==> config.mk <==
export PLATFORM = asap7
export DESIGN_NAME = mem_responder
export DESIGN_NICKNAME = d
export VERILOG_FILES = /design/src/rtl/mem_responder.sv
export SDC_FILE = /design/constraint.sdc
export NUM_CORES = 1
export LEC_CHECK = 0
export BUFFER_PORTS_ARGS = -buffer_cell BUFx2_ASAP7_75t_R
export CORE_MARGIN = 1
export CORE_UTILIZATION = 50
export CORNER = BC
export DETAILED_ROUTE_END_ITERATION = 10
export GPL_TIMING_DRIVEN = 0
export PLACE_DENSITY = 0.83
export SETUP_SLACK_MARGIN = 10.0
export SKIP_CTS_REPAIR_TIMING = 1
export SLEW_MARGIN = 10
export SYNTH_ARGS = -nofsm -noshare
export SYNTH_HDL_FRONTEND = slang
export SYNTH_SLANG_ARGS = --single-unit
==> constraint.sdc <==
# times in ps, capacitances in fF
create_clock -name clk -period 250 [get_ports clk]
set_input_delay 50 -clock clk [delete_from_list [all_inputs] [get_ports clk]]
set_output_delay 50 -clock clk [all_outputs]
set_load 0.5 [all_outputs]
==> src/rtl/mem_responder.sv <==
`default_nettype none
// ============================================================================
// Module   : mem_responder
// Purpose  : Word-addressed memory slave for a simple accumulator controller.
//            It handles level-held rd/wr strobes with an optional number of
//            wait states, a program-preload write port, and a sticky
//            protocol-error flag.
// Ports    : clk        - rising-edge clock
//            rst        - asynchronous, active-low reset
//            addr       - access address (latched at access start)
//            rd, wr     - level-held read / write strobes
//            data_e     - controller drives data_in (sampled at write time)
//            data_in    - write data
//            data_out   - registered read data, valid while data_oe=1
//            data_oe    - responder owns the data bus
//            ready      - access complete (level for reads, pulse for writes)
//            load_en, load_addr, load_data - preload write port (idle only)
//            err        - sticky protocol error, cleared only by reset
// Revision : 1.0 - initial release
// ============================================================================
module mem_responder #(
  parameter int AW          = 5,
  parameter int DW          = 8,
  parameter int WAIT_STATES = 0
) (
  input  logic          clk,
  input  logic          rst,
  input  logic [AW-1:0] addr,
  input  logic          rd,
  input  logic          wr,
  input  logic          data_e,
  input  logic [DW-1:0] data_in,
  output logic [DW-1:0] data_out,
  output logic          data_oe,
  output logic          ready,
  input  logic          load_en,
  input  logic [AW-1:0] load_addr,
  input  logic [DW-1:0] load_data,
  output logic          err
);

  localparam logic [2:0] c_st_idle     = 3'd0;
  localparam logic [2:0] c_st_rd_wait  = 3'd1;
  localparam logic [2:0] c_st_rd_drive = 3'd2;
  localparam logic [2:0] c_st_wr_wait  = 3'd3;
  localparam logic [2:0] c_st_wr_done  = 3'd4;

  localparam int         c_depth   = 1 << AW;
  localparam bit         c_no_wait = (WAIT_STATES == 0);
  // The wait counter is loaded with WAIT_STATES-1 and the access completes
  // on the edge where it reads zero, so the wait state lasts exactly
  // WAIT_STATES cycles.
  localparam logic [2:0] c_ws_m1   = (WAIT_STATES > 0) ? 3'(WAIT_STATES - 1) : 3'd0;

  logic [DW-1:0] r_mem [c_depth];

  logic [2:0]    r_state;
  logic [2:0]    r_cnt;
  logic [AW-1:0] r_addr;
  logic [DW-1:0] r_data_out;
  logic          r_data_oe;
  logic          r_ready;
  logic          r_err;

  logic          w_idle_quiet;
  logic          w_load_ok;
  logic          w_wr_sample;
  logic          w_mem_we;
  logic [AW-1:0] w_mem_waddr;
  logic [DW-1:0] w_mem_wdata;

  // Preload is accepted only in IDLE with both strobes low.
  assign w_idle_quiet = (r_state == c_st_idle) && !rd && !wr;
  assign w_load_ok    = load_en && w_idle_quiet;

  // Edge at which data_e is sampled: directly from IDLE with no wait states,
  // otherwise the last WR_WAIT cycle.
  assign w_wr_sample  = ((r_state == c_st_idle) && wr && !rd && c_no_wait) ||
                        ((r_state == c_st_wr_wait) && (r_cnt == 3'd0));

  // Gating with rst keeps a reset edge from committing a half-finished write.
  assign w_mem_we     = rst && (w_load_ok || (w_wr_sample && data_e));
  assign w_mem_waddr  = w_load_ok ? load_addr :
                        ((r_state == c_st_idle) ? addr : r_addr);
  assign w_mem_wdata  = w_load_ok ? load_data : data_in;

  // Storage has no reset so contents survive rst.
  always_ff @(posedge clk) begin
    if (w_mem_we) begin
      r_mem[w_mem_waddr] <= w_mem_wdata;
    end
  end

  always_ff @(posedge clk or negedge rst) begin
    if (!rst) begin
      r_state    <= c_st_idle;
      r_cnt      <= 3'd0;
      r_addr     <= '0;
      r_data_out <= '0;
      r_data_oe  <= 1'b0;
      r_ready    <= 1'b0;
      r_err      <= 1'b0;
    end else begin
      r_data_oe <= 1'b0;
      r_ready   <= 1'b0;

      if ((rd && wr) || (load_en && !w_idle_quiet)) begin
        r_err <= 1'b1;
      end

      case (r_state)
        c_st_idle: begin
          if (rd && !wr) begin
            r_addr <= addr;
            if (c_no_wait) begin
              // Read straight from the incoming address so data is valid
              // in the very first RD_DRIVE cycle.
              r_state    <= c_st_rd_drive;
              r_data_out <= r_mem[addr];
              r_data_oe  <= 1'b1;
              r_ready    <= 1'b1;
            end else begin
              r_state <= c_st_rd_wait;
              r_cnt   <= c_ws_m1;
            end
          end else if (wr && !rd) begin
            r_addr <= addr;
            if (c_no_wait) begin
              r_state <= c_st_wr_done;
              if (data_e) begin
                r_ready <= 1'b1;
              end else begin
                r_err <= 1'b1;
              end
            end else begin
              r_state <= c_st_wr_wait;
              r_cnt   <= c_ws_m1;
            end
          end
        end

        c_st_rd_wait: begin
          if (r_cnt == 3'd0) begin
            r_state    <= c_st_rd_drive;
            r_data_out <= r_mem[r_addr];
            r_data_oe  <= 1'b1;
            r_ready    <= 1'b1;
          end else begin
            r_cnt <= r_cnt - 3'd1;
          end
        end

        c_st_rd_drive: begin
          if (rd) begin
            r_data_out <= r_mem[r_addr];
            r_data_oe  <= 1'b1;
            r_ready    <= 1'b1;
          end else begin
            r_state <= c_st_idle;
          end
        end

        c_st_wr_wait: begin
          if (r_cnt == 3'd0) begin
            r_state <= c_st_wr_done;
            if (data_e) begin
              r_ready <= 1'b1;
            end else begin
              r_err <= 1'b1;
            end
          end else begin
            r_cnt <= r_cnt - 3'd1;
          end
        end

        c_st_wr_done: begin
          // Stay here for the rest of the wr pulse: one write per pulse.
          if (!wr) begin
            r_state <= c_st_idle;
          end
        end

        default: begin
          r_state <= c_st_idle;
        end
      endcase
    end
  end

  assign data_out = r_data_out;
  assign data_oe  = r_data_oe;
  assign ready    = r_ready;
  assign err      = r_err;

endmodule
`default_nettype wire
# Word-level counts from Yosys, hierarchy flattened
# Memories as Yosys holds them, arrays and structs flattened.
# Index checks and enable logic that the tools add are counted.
dict set report totals {
  regBits 22
  ram_bits 256
  in_bits 32
  word_cells 81
  mem_count 1
}
dict set report op_classes {
  n_addsub 1
  eq_ne 11
  mux 33
  n_bitwise 1
  reduce_logical 27
}
# name words word_bits read_ports rd_clocked_by_memory_dff write_ports line
set mem_list {}
lappend mem_list {r_mem 32 8 2 0 1 55} ;# logic [DW-1:0] r_mem [c_depth];
# cell n
set op_table {}
lappend op_table {{8-bit 2-to-1 mux} 4}
lappend op_table {{8-bit one-hot mux with 3 select lines} 1}
lappend op_table {{5-bit 2-to-1 mux} 4}
lappend op_table {{3-bit 2-to-1 mux} 6}
lappend op_table {{3-bit one-hot mux with 5 select lines} 1}
lappend op_table {{1-bit 2-to-1 mux} 14}
lappend op_table {{1-bit logical AND} 12}
lappend op_table {{2-bit inequality test, second input constant} 4}
lappend op_table {{3-bit by 2-bit == test with 1-bit output, second input constant} 2}
lappend op_table {{3-bit zero test} 2}
lappend op_table {{5-bit AND reduction} 1}
lappend op_table {{2-bit by 1-bit inequality test with 1-bit output, second input constant} 2}
lappend op_table {{1-bit one-hot mux with 4 select lines} 1}
lappend op_table {{2-bit AND reduction} 2}
lappend op_table {{4-bit AND reduction} 1}
lappend op_table {{3-bit by 1-bit == test with 1-bit output, second input constant} 1}
lappend op_table {{3-bit == test, second input constant} 1}
lappend op_table {{1-bit zero test} 3}
lappend op_table {{1-bit logical OR} 3}
lappend op_table {{3-bit by 1-bit inequality test with 1-bit output, second input constant} 1}
lappend op_table {{1-bit one-hot mux with 3 select lines} 1}
lappend op_table {{3-bit nonzero test} 1}
lappend op_table {{3-bit by 1-bit subtractor with 3-bit output, second input constant} 1}
lappend op_table {{1-bit one-hot mux with 2 select lines} 1}
lappend op_table {{other kinds (3)} 3}

# Longest topological paths before layout
# Gate-level depths: netlist (run 1).
dict set report depth {
  ltp_word 11
  depth_mapped 11
  mapped_depth_nobuf 7
}

# Least setup slack after synthesis (run 1)
# OpenSTA, ideal clock, no wires.
dict set report synth_path {
  kind {register to register}
  from {register r_state[2]}
  to {memory r_mem[18][7]}
  arrival_ps 242.4
  path_slack_ps -7.4
  path_stages_with_launch 11
  n_path_buf 3
  cell_sequence {DFFASRHQNx1 -> BUFx3 -> AND3x1 -> OR4x1 -> OA21x2 -> OR2x2 -> OR2x2 -> BUFx3 -> BUFx3 -> NAND2x1 -> OA21x2}
}
dict set report synth_between {
  elab_chain_cells 9
  word_cells_on_any_way 17
}
# element line
set synth_rtl {}
lappend synth_rtl {{start: declaration} 57} ;# logic [2:0] r_state;
lappend synth_rtl {{start signal: assignment} 96} ;# r_state <= c_st_idle;
lappend synth_rtl {{start signal: assignment} 118} ;# r_state <= c_st_rd_drive;
lappend synth_rtl {{start signal: assignment} 123} ;# r_state <= c_st_rd_wait;
lappend synth_rtl {{3-bit zero test} {73, 78, 84}}
lappend synth_rtl {{1-bit logical AND (2 in series)} 78} ;# assign w_wr_sample = ((r_state == c_st_idle) && wr && !rd && c_no_wait) ||
lappend synth_rtl {{1-bit logical OR} 78}
lappend synth_rtl {{1-bit logical AND} 82} ;# assign w_mem_we = rst && (w_load_ok || (w_wr_sample && data_e));
lappend synth_rtl {{1-bit logical OR} 82}
lappend synth_rtl {{1-bit logical AND} 82}
lappend synth_rtl {{1-bit 2-to-1 mux} 89} ;# if (w_mem_we) begin
lappend synth_rtl {{1-bit 2-to-1 mux (not written as such)} 90} ;# r_mem[w_mem_waddr] <= w_mem_wdata;
lappend synth_rtl {{end: declaration} 55}
# Several ways; a longest one is shown, not always the timed one.

# Worst setup path in the final report (run 1)
dict set report layout_path {
  from {register r_state[2]}
  to {memory r_mem[3][6]}
}
# The elaborated chain is that of the path after synthesis.

==> results.cfg, run 1 <==
[power_and_ir_drop]
comb_power_share_pct = 33.5
p_int_mw = 3.730
peakVddDrop_mv = 8.649
power_frac_seq_pct = 41.5
powerDensity_mw_per_mm2 = 19980
power.leakage_nw = 227.4
p_switching_mw = 1.807
power.share.clock_pct = 25.0
swShare_pct = 32.63
power_mw = 5.537

[clocking]
clock_sinks = 274
cts_max_level = 1
cts_buffers = 16
clkTransAtPathRegs_ps = 15
clock_latency_ps = 68
tritoncts = done
clock_path_buffers = 3
cts_root_buffer = BUFx8

[detailed_routing]
ant_nets = 0
firstDrtPassIters = 4
vias = 20110
via_per_inst = 8.702
drt_drc_violations_left = 0
post_drt_wl_per_cell_um = 3.128
drt-initial-drc-count = 451
wl_um = 7229

[final_layout]
drive_gt1_share_pct = 48.02
area_delta_synth_final_pct = 16.38
final_util_pct = 58.96
fin_area_um2 = 277.1
diodes = 0
num-nets-final = 2173

[timing]
fmaxAchievable_mhz = 3639
slew_violations = 0
tightest_slew_ps = 69.38
fin_setup_tns_ps = -2720
worst_slack_ps = -24.84
hold_slack_ps = 2.034
min_period_ps = 274.8
setup_viol = 228
rsz0062_at_grt = yes
hold_viol = 0
fin_skew_ps = 6.547
slew-limit-headroom_pct = 78.32
fin_crit_sh_pct = 109.9

[critical_path]
cp_max_fo = 8
arrival_ps = 335
worstSetupEndpointType = flop
cp_cell_sequence = BUFx3 > NAND2x2 > BUFx6f > OR5x1 > OA21x2 > OR3x2 > OR2x2 > BUFx6f > BUFx12f > BUFx3 > OA21x2
critPathKind = flop to flop
critPathRequiredTime_ps = 310
max_stage_delay_ps = 46
critPathTopFamily = simple AND/OR/NAND/NOR gates
critPathBufInv = 5
crit_path_top_delay_cell = DFFASRHQNx1
critPathLaunchType = flop

[synth]
yosys-top-cells-area = DFFHQNx1 31%, NAND2x1 18%, OA21x2 12%
syn_inst = 1946
ys_types = 35
synth_ff_type = DFFHQNx1
syn_area_um2 = 238.1
syn_area_per_cell_um2 = 0.1224
synth_top_area_cell = DFFHQNx1
synth_seq_area_share_pct = 34.22
synthTopCellsByCount = 485 x NAND2x1, 281 x OA21x2, 256 x DFFHQNx1
synth_top_area_share_pct = 31.35
synth-seq-cells = 274
yosysWarningCount = 1
yosysMostFrequentCell = NAND2x1
async_reset_ff_share_pct = 6.569

[worst_hold_path]
hold_path.class = input pin to async pin

[placement]
place_area_um2 = 251.5
port_buffers = 40
dpl.hpwl_um = 5271
place_congestion = 0.7200

[floorplanning]
io_pins = 43
die_h_um = 23.82
rows = 80
die-area_um2 = 567.5
dieWidth_um = 23.82
core_um2 = 470.1
initial_utilization_pct = 50.66

[status]
outcome = finished, violations left
violations = negative setup slack

[global_routing]
grt_pass1_vias = 16750
grt_max_degree = 28
grt_pass1_wl_um = 9881
grt_overflow_total = 0
grtUsageTotal_pct = 14.21

[job]
maxCapViolCount = 0
-- stage by stage --
step | cells | setup WS [ps]
after floorplan | 1963 | -4.184
after global placement | 2163 | -37.85
after detailed placement | 2163 | -38.84
after CTS | 2191 | -33.74
after global routing | 2311 | -27.11
final | 2311 | -24.84
-- final timing paths --
kind | slack [ps] | depth (start not counted) | endpoint | from
worst max-delay path | -25 | 11 | r_mem[3][6] | r_state[2]
max in group asynchronous | 205 | 3 | r_state[1] | rst
worst min register to register | 45 | 2 | r_mem[26][1] | r_mem[26][1]
worst min-delay path | 2 | 2 | ready | rst
worst max register to register | -25 | 11 | r_mem[3][6] | r_state[2]
min in group clk | 5 | 3 | ready | data_e
-- cells by family (layout without fill, tap and decap cells) --
group           Yosys count  after routing  share of synthesized area, %
simple gates            731            731                         27.54
compound gates          605            605                         27.94
buf+inv                 334            522                         10.22
flops                   274            274                         34.22
other cells               1             18                       0.01837
xor+xnor                  1              1                       0.06735
-- worst reg2reg max path: stages, from the launching register on --
cell	delay (ps)
DFFASRHQNx1	46
BUFx3	19
NAND2x2	10
BUFx6f	16
OR5x1	39
OA21x2	19
OR3x2	29
OR2x2	22
BUFx6f	14
BUFx12f	23
BUFx3	16
OA21x2	17
-- final cells by class --
class	instances	area, um^2
fillers	2152	192.9
multi-input cells	1337	136.5
flip-flops and latches	274	81.47
plain buffers	183	23.09
repair buffers	160	16.27
inverters	151	6.678
clock buffers	20	6.124
well taps	160	4.666
clock inverters	8	1.516
tie cells	18	0.7873
-- state kept, by name (all words and copies together), names as in the netlist --
register,count
r_mem,256
ready,1
data_out,8
data_oe,1
err,1
r_state,2
r_addr,5
-- routing by layer --
metal,up-vias,share of wire (%),routed length (um),GRT usage [%]
M1,6989,-,-,-
M2,10560,31,2230,31.69
M3,2165,48,3456,28.58
M4,376,16,1169,4.785
M5,14,4.8,346,4.312
M6,4,0.18,13,0.07635
M7,-,0.18,13,0.02976
-- cells in the final DEF (no fill, tap or decap), types with 21 or more instances in the layout --
cell        n
AND2x2     39
AOI211x1   24
OR4x1      56
BUFx3      78
INVx1     148
OA211x2   194
NAND2x2    58
DFFHQNx1  256
OR2x2      57
OA21x2    281
BUFx2     131
AO21x1     62
NOR2x1     21
BUFx12f    35
NAND2x1   428
BUFx6f     81
-- power groups by stage --
stage	combinational (mW)	sequential, mW	clock [mW]
after global routing	1.88	2.30	1.42
final	1.85	2.30	1.39
after global placement	1.67	2.34	0
after CTS	1.69	2.28	1.38
after detailed placement	1.69	2.34	0
after floorplan	1.43	2.30	0
No activity file was read; power rests on OpenSTA's default activity.
==> inputs of run 2 (changes only) <==
--- a/config.mk
+++ b/config.mk
@@ -18,3 +18,4 @@
 export SYNTH_ARGS = -nofsm -noshare
 export SYNTH_HDL_FRONTEND = slang
 export SYNTH_SLANG_ARGS = --single-unit
+export TNS_END_PERCENT = 5
==> results.cfg, run 2 (same netlist as run 1, synthesis figures left out) <==
[global_routing]
grt_overflow_total = 0
grt_pass1_wl_um = 9712
grt_max_degree = 25
grtUsageTotal_pct = 14.01
grt_pass1_vias = 16490

[power_and_ir_drop]
swShare_pct = 32.34
power_frac_seq_pct = 43.0
p_switching_mw = 1.718
power_mw = 5.314
power.share.clock_pct = 23.9
powerDensity_mw_per_mm2 = 20200
peakVddDrop_mv = 7.518
comb_power_share_pct = 33.1
power.leakage_nw = 204.5
p_int_mw = 3.595

[timing]
slew_violations = 0
rsz0062_at_grt = yes
worst_slack_ps = -30.41
setup_viol = 231
tightest_slew_ps = 72.69
fin_skew_ps = 8.392
hold_viol = 0
min_period_ps = 280.4
slew-limit-headroom_pct = 77.29
fin_crit_sh_pct = 112.2
fin_setup_tns_ps = -3495
fmaxAchievable_mhz = 3566
hold_slack_ps = 2.476

[placement]
dpl.hpwl_um = 5219
place_area_um2 = 246.8
place_congestion = 0.7071
port_buffers = 40
dp_cells = 2163

[final_layout]
final_cells = 2245
largest_reg_flops = 256
fin_area_um2 = 263.1
layout_commonest_cell = NAND2x1
regMostFlops = r_mem
area_delta_synth_final_pct = 10.49
num-nets-final = 2108
final_cell_mix = 479 x NAND2x1, 281 x OA21x2, 256 x DFFHQNx1, 194 x OA211x2
drive_gt1_share_pct = 43.84
diodes = 0
fillCellCount = 2252

[worst_hold_path]
hold_path.class = input pin to async pin

[floorplanning]
io_pins = 43
dieWidth_um = 23.82
core_um2 = 470.1
rows = 80
die-area_um2 = 567.5
die_h_um = 23.82
initial_utilization_pct = 50.66

[critical_path]
worstSetupEndpointType = flop
r2r_cells = 11
regToRegSetupSlack_ps = -30
critPathRequiredTime_ps = 305
arrival_ps = 335
r2r_end = r_mem[3][6]
critPathLaunchType = flop
critPathKind = flop to flop
worstReg2RegStart = r_state[2]
cp_max_fo = 8

[detailed_routing]
wl_m4_um = 1158
via_per_inst = 8.700
ant_nets = 0
wl_m3_um = 3375
drt_drc_violations_left = 0
vias = 19530
drt-initial-drc-count = 466
wl_um = 7058
firstDrtPassIters = 4
m2_length_um = 2161
post_drt_wl_per_cell_um = 3.144

[status]
outcome = finished, violations left
violations = negative setup slack

[clocking]
cts_root_buffer = BUFx8
clock_sinks = 274
clock_path_buffers = 3
cts_buffers = 16
clock_latency_ps = 69
tritoncts = done
cts_max_level = 1
clkTransAtPathRegs_ps = 14

[job]
maxCapViolCount = 0
[run 2: changes by cell type in the layout (fill, tap and decap cells not counted), moves of 4 or more]
cell,before,now
BUFx4,7,2
NAND2x1,428,479
BUFx12f,35,23
BUFx3,78,39
BUFx2,131,149
BUFx4f,11,7
BUFx6f,81,63
NAND2x2,58,7
[run 2: layer usage]
layer  share of wire (%)  GRT usage (%)  vias up
M6                  0.24              0        0
M5                   4.9          4.013       16
M3                    48          28.89     2061
M1                     -              -     6859
M7                     0              0        -
M4                    16          4.813      313
M2                    31          30.57    10280
[run 2: layout make-up]
type                       count  area (um^2)  share of cell area (%)
inverter                     151        6.634                   2.521
tap                          160        4.666                   1.773
multi-input combinational   1337        133.0                   50.56
clock buffer                  24        5.934                   2.255
timing repair buffer          95        8.792                   3.341
clock inverter                 3       0.5103                  0.1939
buffer                       183        21.27                   8.085
sequential                   274        81.47                   30.97
tie                           18       0.7873                  0.2992
[run 2: worst max path at each step]
stage                          start            to  slack [ps]  depth (start not counted)
after floorplan           r_state[1]  r_mem[19][6]          -4                         11
after global placement       addr[1]   r_mem[6][5]         -44                         10
after detailed placement     addr[1]   r_mem[6][5]         -47                         10
after CTS                 r_state[2]   r_mem[6][5]         -35                         11
after global routing      r_state[2]   r_mem[6][6]         -32                         11
final                     r_state[2]   r_mem[3][6]         -30                         11
[run 2: critical path, cell delays in order (launching register included)]
cell and delay (ps):
DFFASRHQNx1 52, BUFx3 19, NAND2x2 9, BUFx3 17, OR5x1 36, OA21x2 17
OR3x2 30, OR2x2 20, BUFx6f 15, BUFx12f 19, NAND2x1 7, OA21x2 17
[run 2: stage by stage]
stage | setup slack, ps | util (%)
floorplan | -4.229 | -
global placement | -43.81 | 52.50
detailed placement | -47.35 | 52.50
CTS | -35.09 | 53.87
global route | -32.02 | 55.97
finish | -30.41 | 55.97
[run 2: power groups by stage]
stage,sequential [mW],clock (mW),combinational [mW]
global route,2.29,1.30,1.79
detailed placement,2.33,0,1.68
finish,2.28,1.27,1.76
floorplan,2.29,0,1.42
global placement,2.33,0,1.66
CTS,2.28,1.26,1.68
==> inputs of run 3 (changes only) <==
--- a/config.mk
+++ b/config.mk
@@ -9,6 +9,7 @@
 export CORE_MARGIN = 1
 export CORE_UTILIZATION = 50
 export CORNER = BC
+export CTS_BUF_LIST = BUFx16f_ASAP7_75t_R
 export DETAILED_ROUTE_END_ITERATION = 10
 export GPL_TIMING_DRIVEN = 0
 export PLACE_DENSITY = 0.83
==> results.cfg, run 3 (same netlist as run 1, synthesis figures left out) <==
[placement]
port_buffers = 40
place_congestion = 0.7071
place_area_um2 = 246.8
dpl.hpwl_um = 5219
pre_cts_ws_ps = -47.35

[final_layout]
regMostFlops = r_mem
final_cell_mix = 471 x NAND2x1, 281 x OA21x2, 256 x DFFHQNx1, 194 x OA211x2, 152 x INVx1
final_util_pct = 56.28
fin_area_um2 = 264.6
num-nets-final = 2114
multi_input_area_um2 = 133.6
fillCellCount = 2255
layout_commonest_cell = NAND2x1
drive_gt1_share_pct = 44.29
regArea_um2 = 81.47
largest_reg_flops = 256
area_delta_synth_final_pct = 11.10
diodes = 0

[floorplanning]
die-area_um2 = 567.5
rows = 80
dieWidth_um = 23.82
core_um2 = 470.1
io_pins = 43
initial_utilization_pct = 50.66
die_h_um = 23.82

[status]
violations = negative setup slack
outcome = finished, violations left

[critical_path]
critPathKind = flop to flop
crit_path_top_delay_cell = DFFASRHQNx1
startpoint = r_state[2]
critPathLaunchType = flop
worstReg2RegStart = r_state[2]
cp_max_fo = 10
arrival_ps = 328
max_stage_delay_ps = 52
cp_cell_sequence = BUFx3 > NAND2x2 > BUFx6f > OR5x1 > OA31x2 > OR2x2 > OR2x2 > BUFx6f > BUFx12f > NAND2x1 > OA21x2
critPathRequiredTime_ps = 297
worstSetupEndpointType = flop
regToRegSetupSlack_ps = -31

[timing]
slew-limit-headroom_pct = 77.62
slew_violations = 0
worst_slack_ps = -31.08
min_period_ps = 281.1
rsz0062_at_grt = yes
setup_viol = 233
tightest_slew_ps = 71.63
fin_skew_ps = 7.421
hold_viol = 0
fmaxAchievable_mhz = 3558
fin_crit_sh_pct = 112.4

[clocking]
clkTransAtPathRegs_ps = 13
cts_buffers = 16
clock_sinks = 274
cts_root_buffer = BUFx16f
clock_path_buffers = 3
tritoncts = done
clock_latency_ps = 56
cts_max_level = 1

[detailed_routing]
m2_length_um = 2149
wl_m4_um = 1170
vias = 19410
wl_um = 7055
firstDrtPassIters = 4
drt-initial-drc-count = 442
drt_drc_violations_left = 0
ant_nets = 0
via_per_inst = 8.622
wl_m3_um = 3397
post_drt_wl_per_cell_um = 3.134

[power_and_ir_drop]
powerDensity_mw_per_mm2 = 20050
power_mw = 5.305
power.leakage_nw = 207.1
peakVddDrop_mv = 7.726

[global_routing]
grt_pass1_wl_um = 9704
grtUsageTotal_pct = 13.99
grt_max_degree = 25
grt_pass1_vias = 16490
grt_overflow_total = 0

[worst_hold_path]
hold_path.class = input pin to async pin

[job]
maxCapViolCount = 0
[run 3: area by class of cell]
class	instances	share of cell area [%]
well taps	160	1.764
multi-input cells	1337	50.51
tie cells	18	0.2976
repair buffers	101	3.560
plain buffers	183	8.173
clock buffers	17	2.061
flip-flops and latches	274	30.80
clock inverters	10	0.3307
inverters	151	2.508
[run 3: final timing paths]
path                                 to  cells after the start
max in group asynchronous   data_out[0]                      2
setup / recovery            r_mem[1][5]                     11
setup reg to reg            r_mem[1][5]                     11
hold / removal                    ready                      2
hold reg to reg            r_mem[29][5]                      2
min in group clk                  ready                      3
[run 3: worst max-delay path, delay by kind of cell (launching register included)]
kind            cells  cell delay [ps]
simple gates        5               91
compound gates      2               47
flops               1               52
buf+inv             4               68
[run 3: layer usage]
metal	share of wire, %	global-route usage [%]	up-vias
M7	0	0	-
M6	0.11	0.4908	0
M5	4.7	4.255	4
M4	17	4.407	273
M3	48	28.64	2040
M2	30	30.64	10220
M1	-	-	6871
[run 3: stage by stage]
| step | instances | hold slack [ps] | setup TNS (ps) |
|---|---|---|---|
| after global routing | 2251 | 11.33 | -4307 |
| after CTS | 2190 | -3.311 | -3845 |
| after detailed placement | 2163 | 44.70 | -5249 |
| after global placement | 2163 | 44.93 | -4816 |
| final | 2251 | 12.26 | -3618 |
| after floorplan | 1963 | 33.10 | -139.6 |
[run 3: report_power, final]
group	switching [mW]	leakage [nW]	internal, mW	total, mW
clock	0.617	5.96	0.638	1.25
sequential	0.253	34.7	2.03	2.29
combinational	0.859	167	0.905	1.76
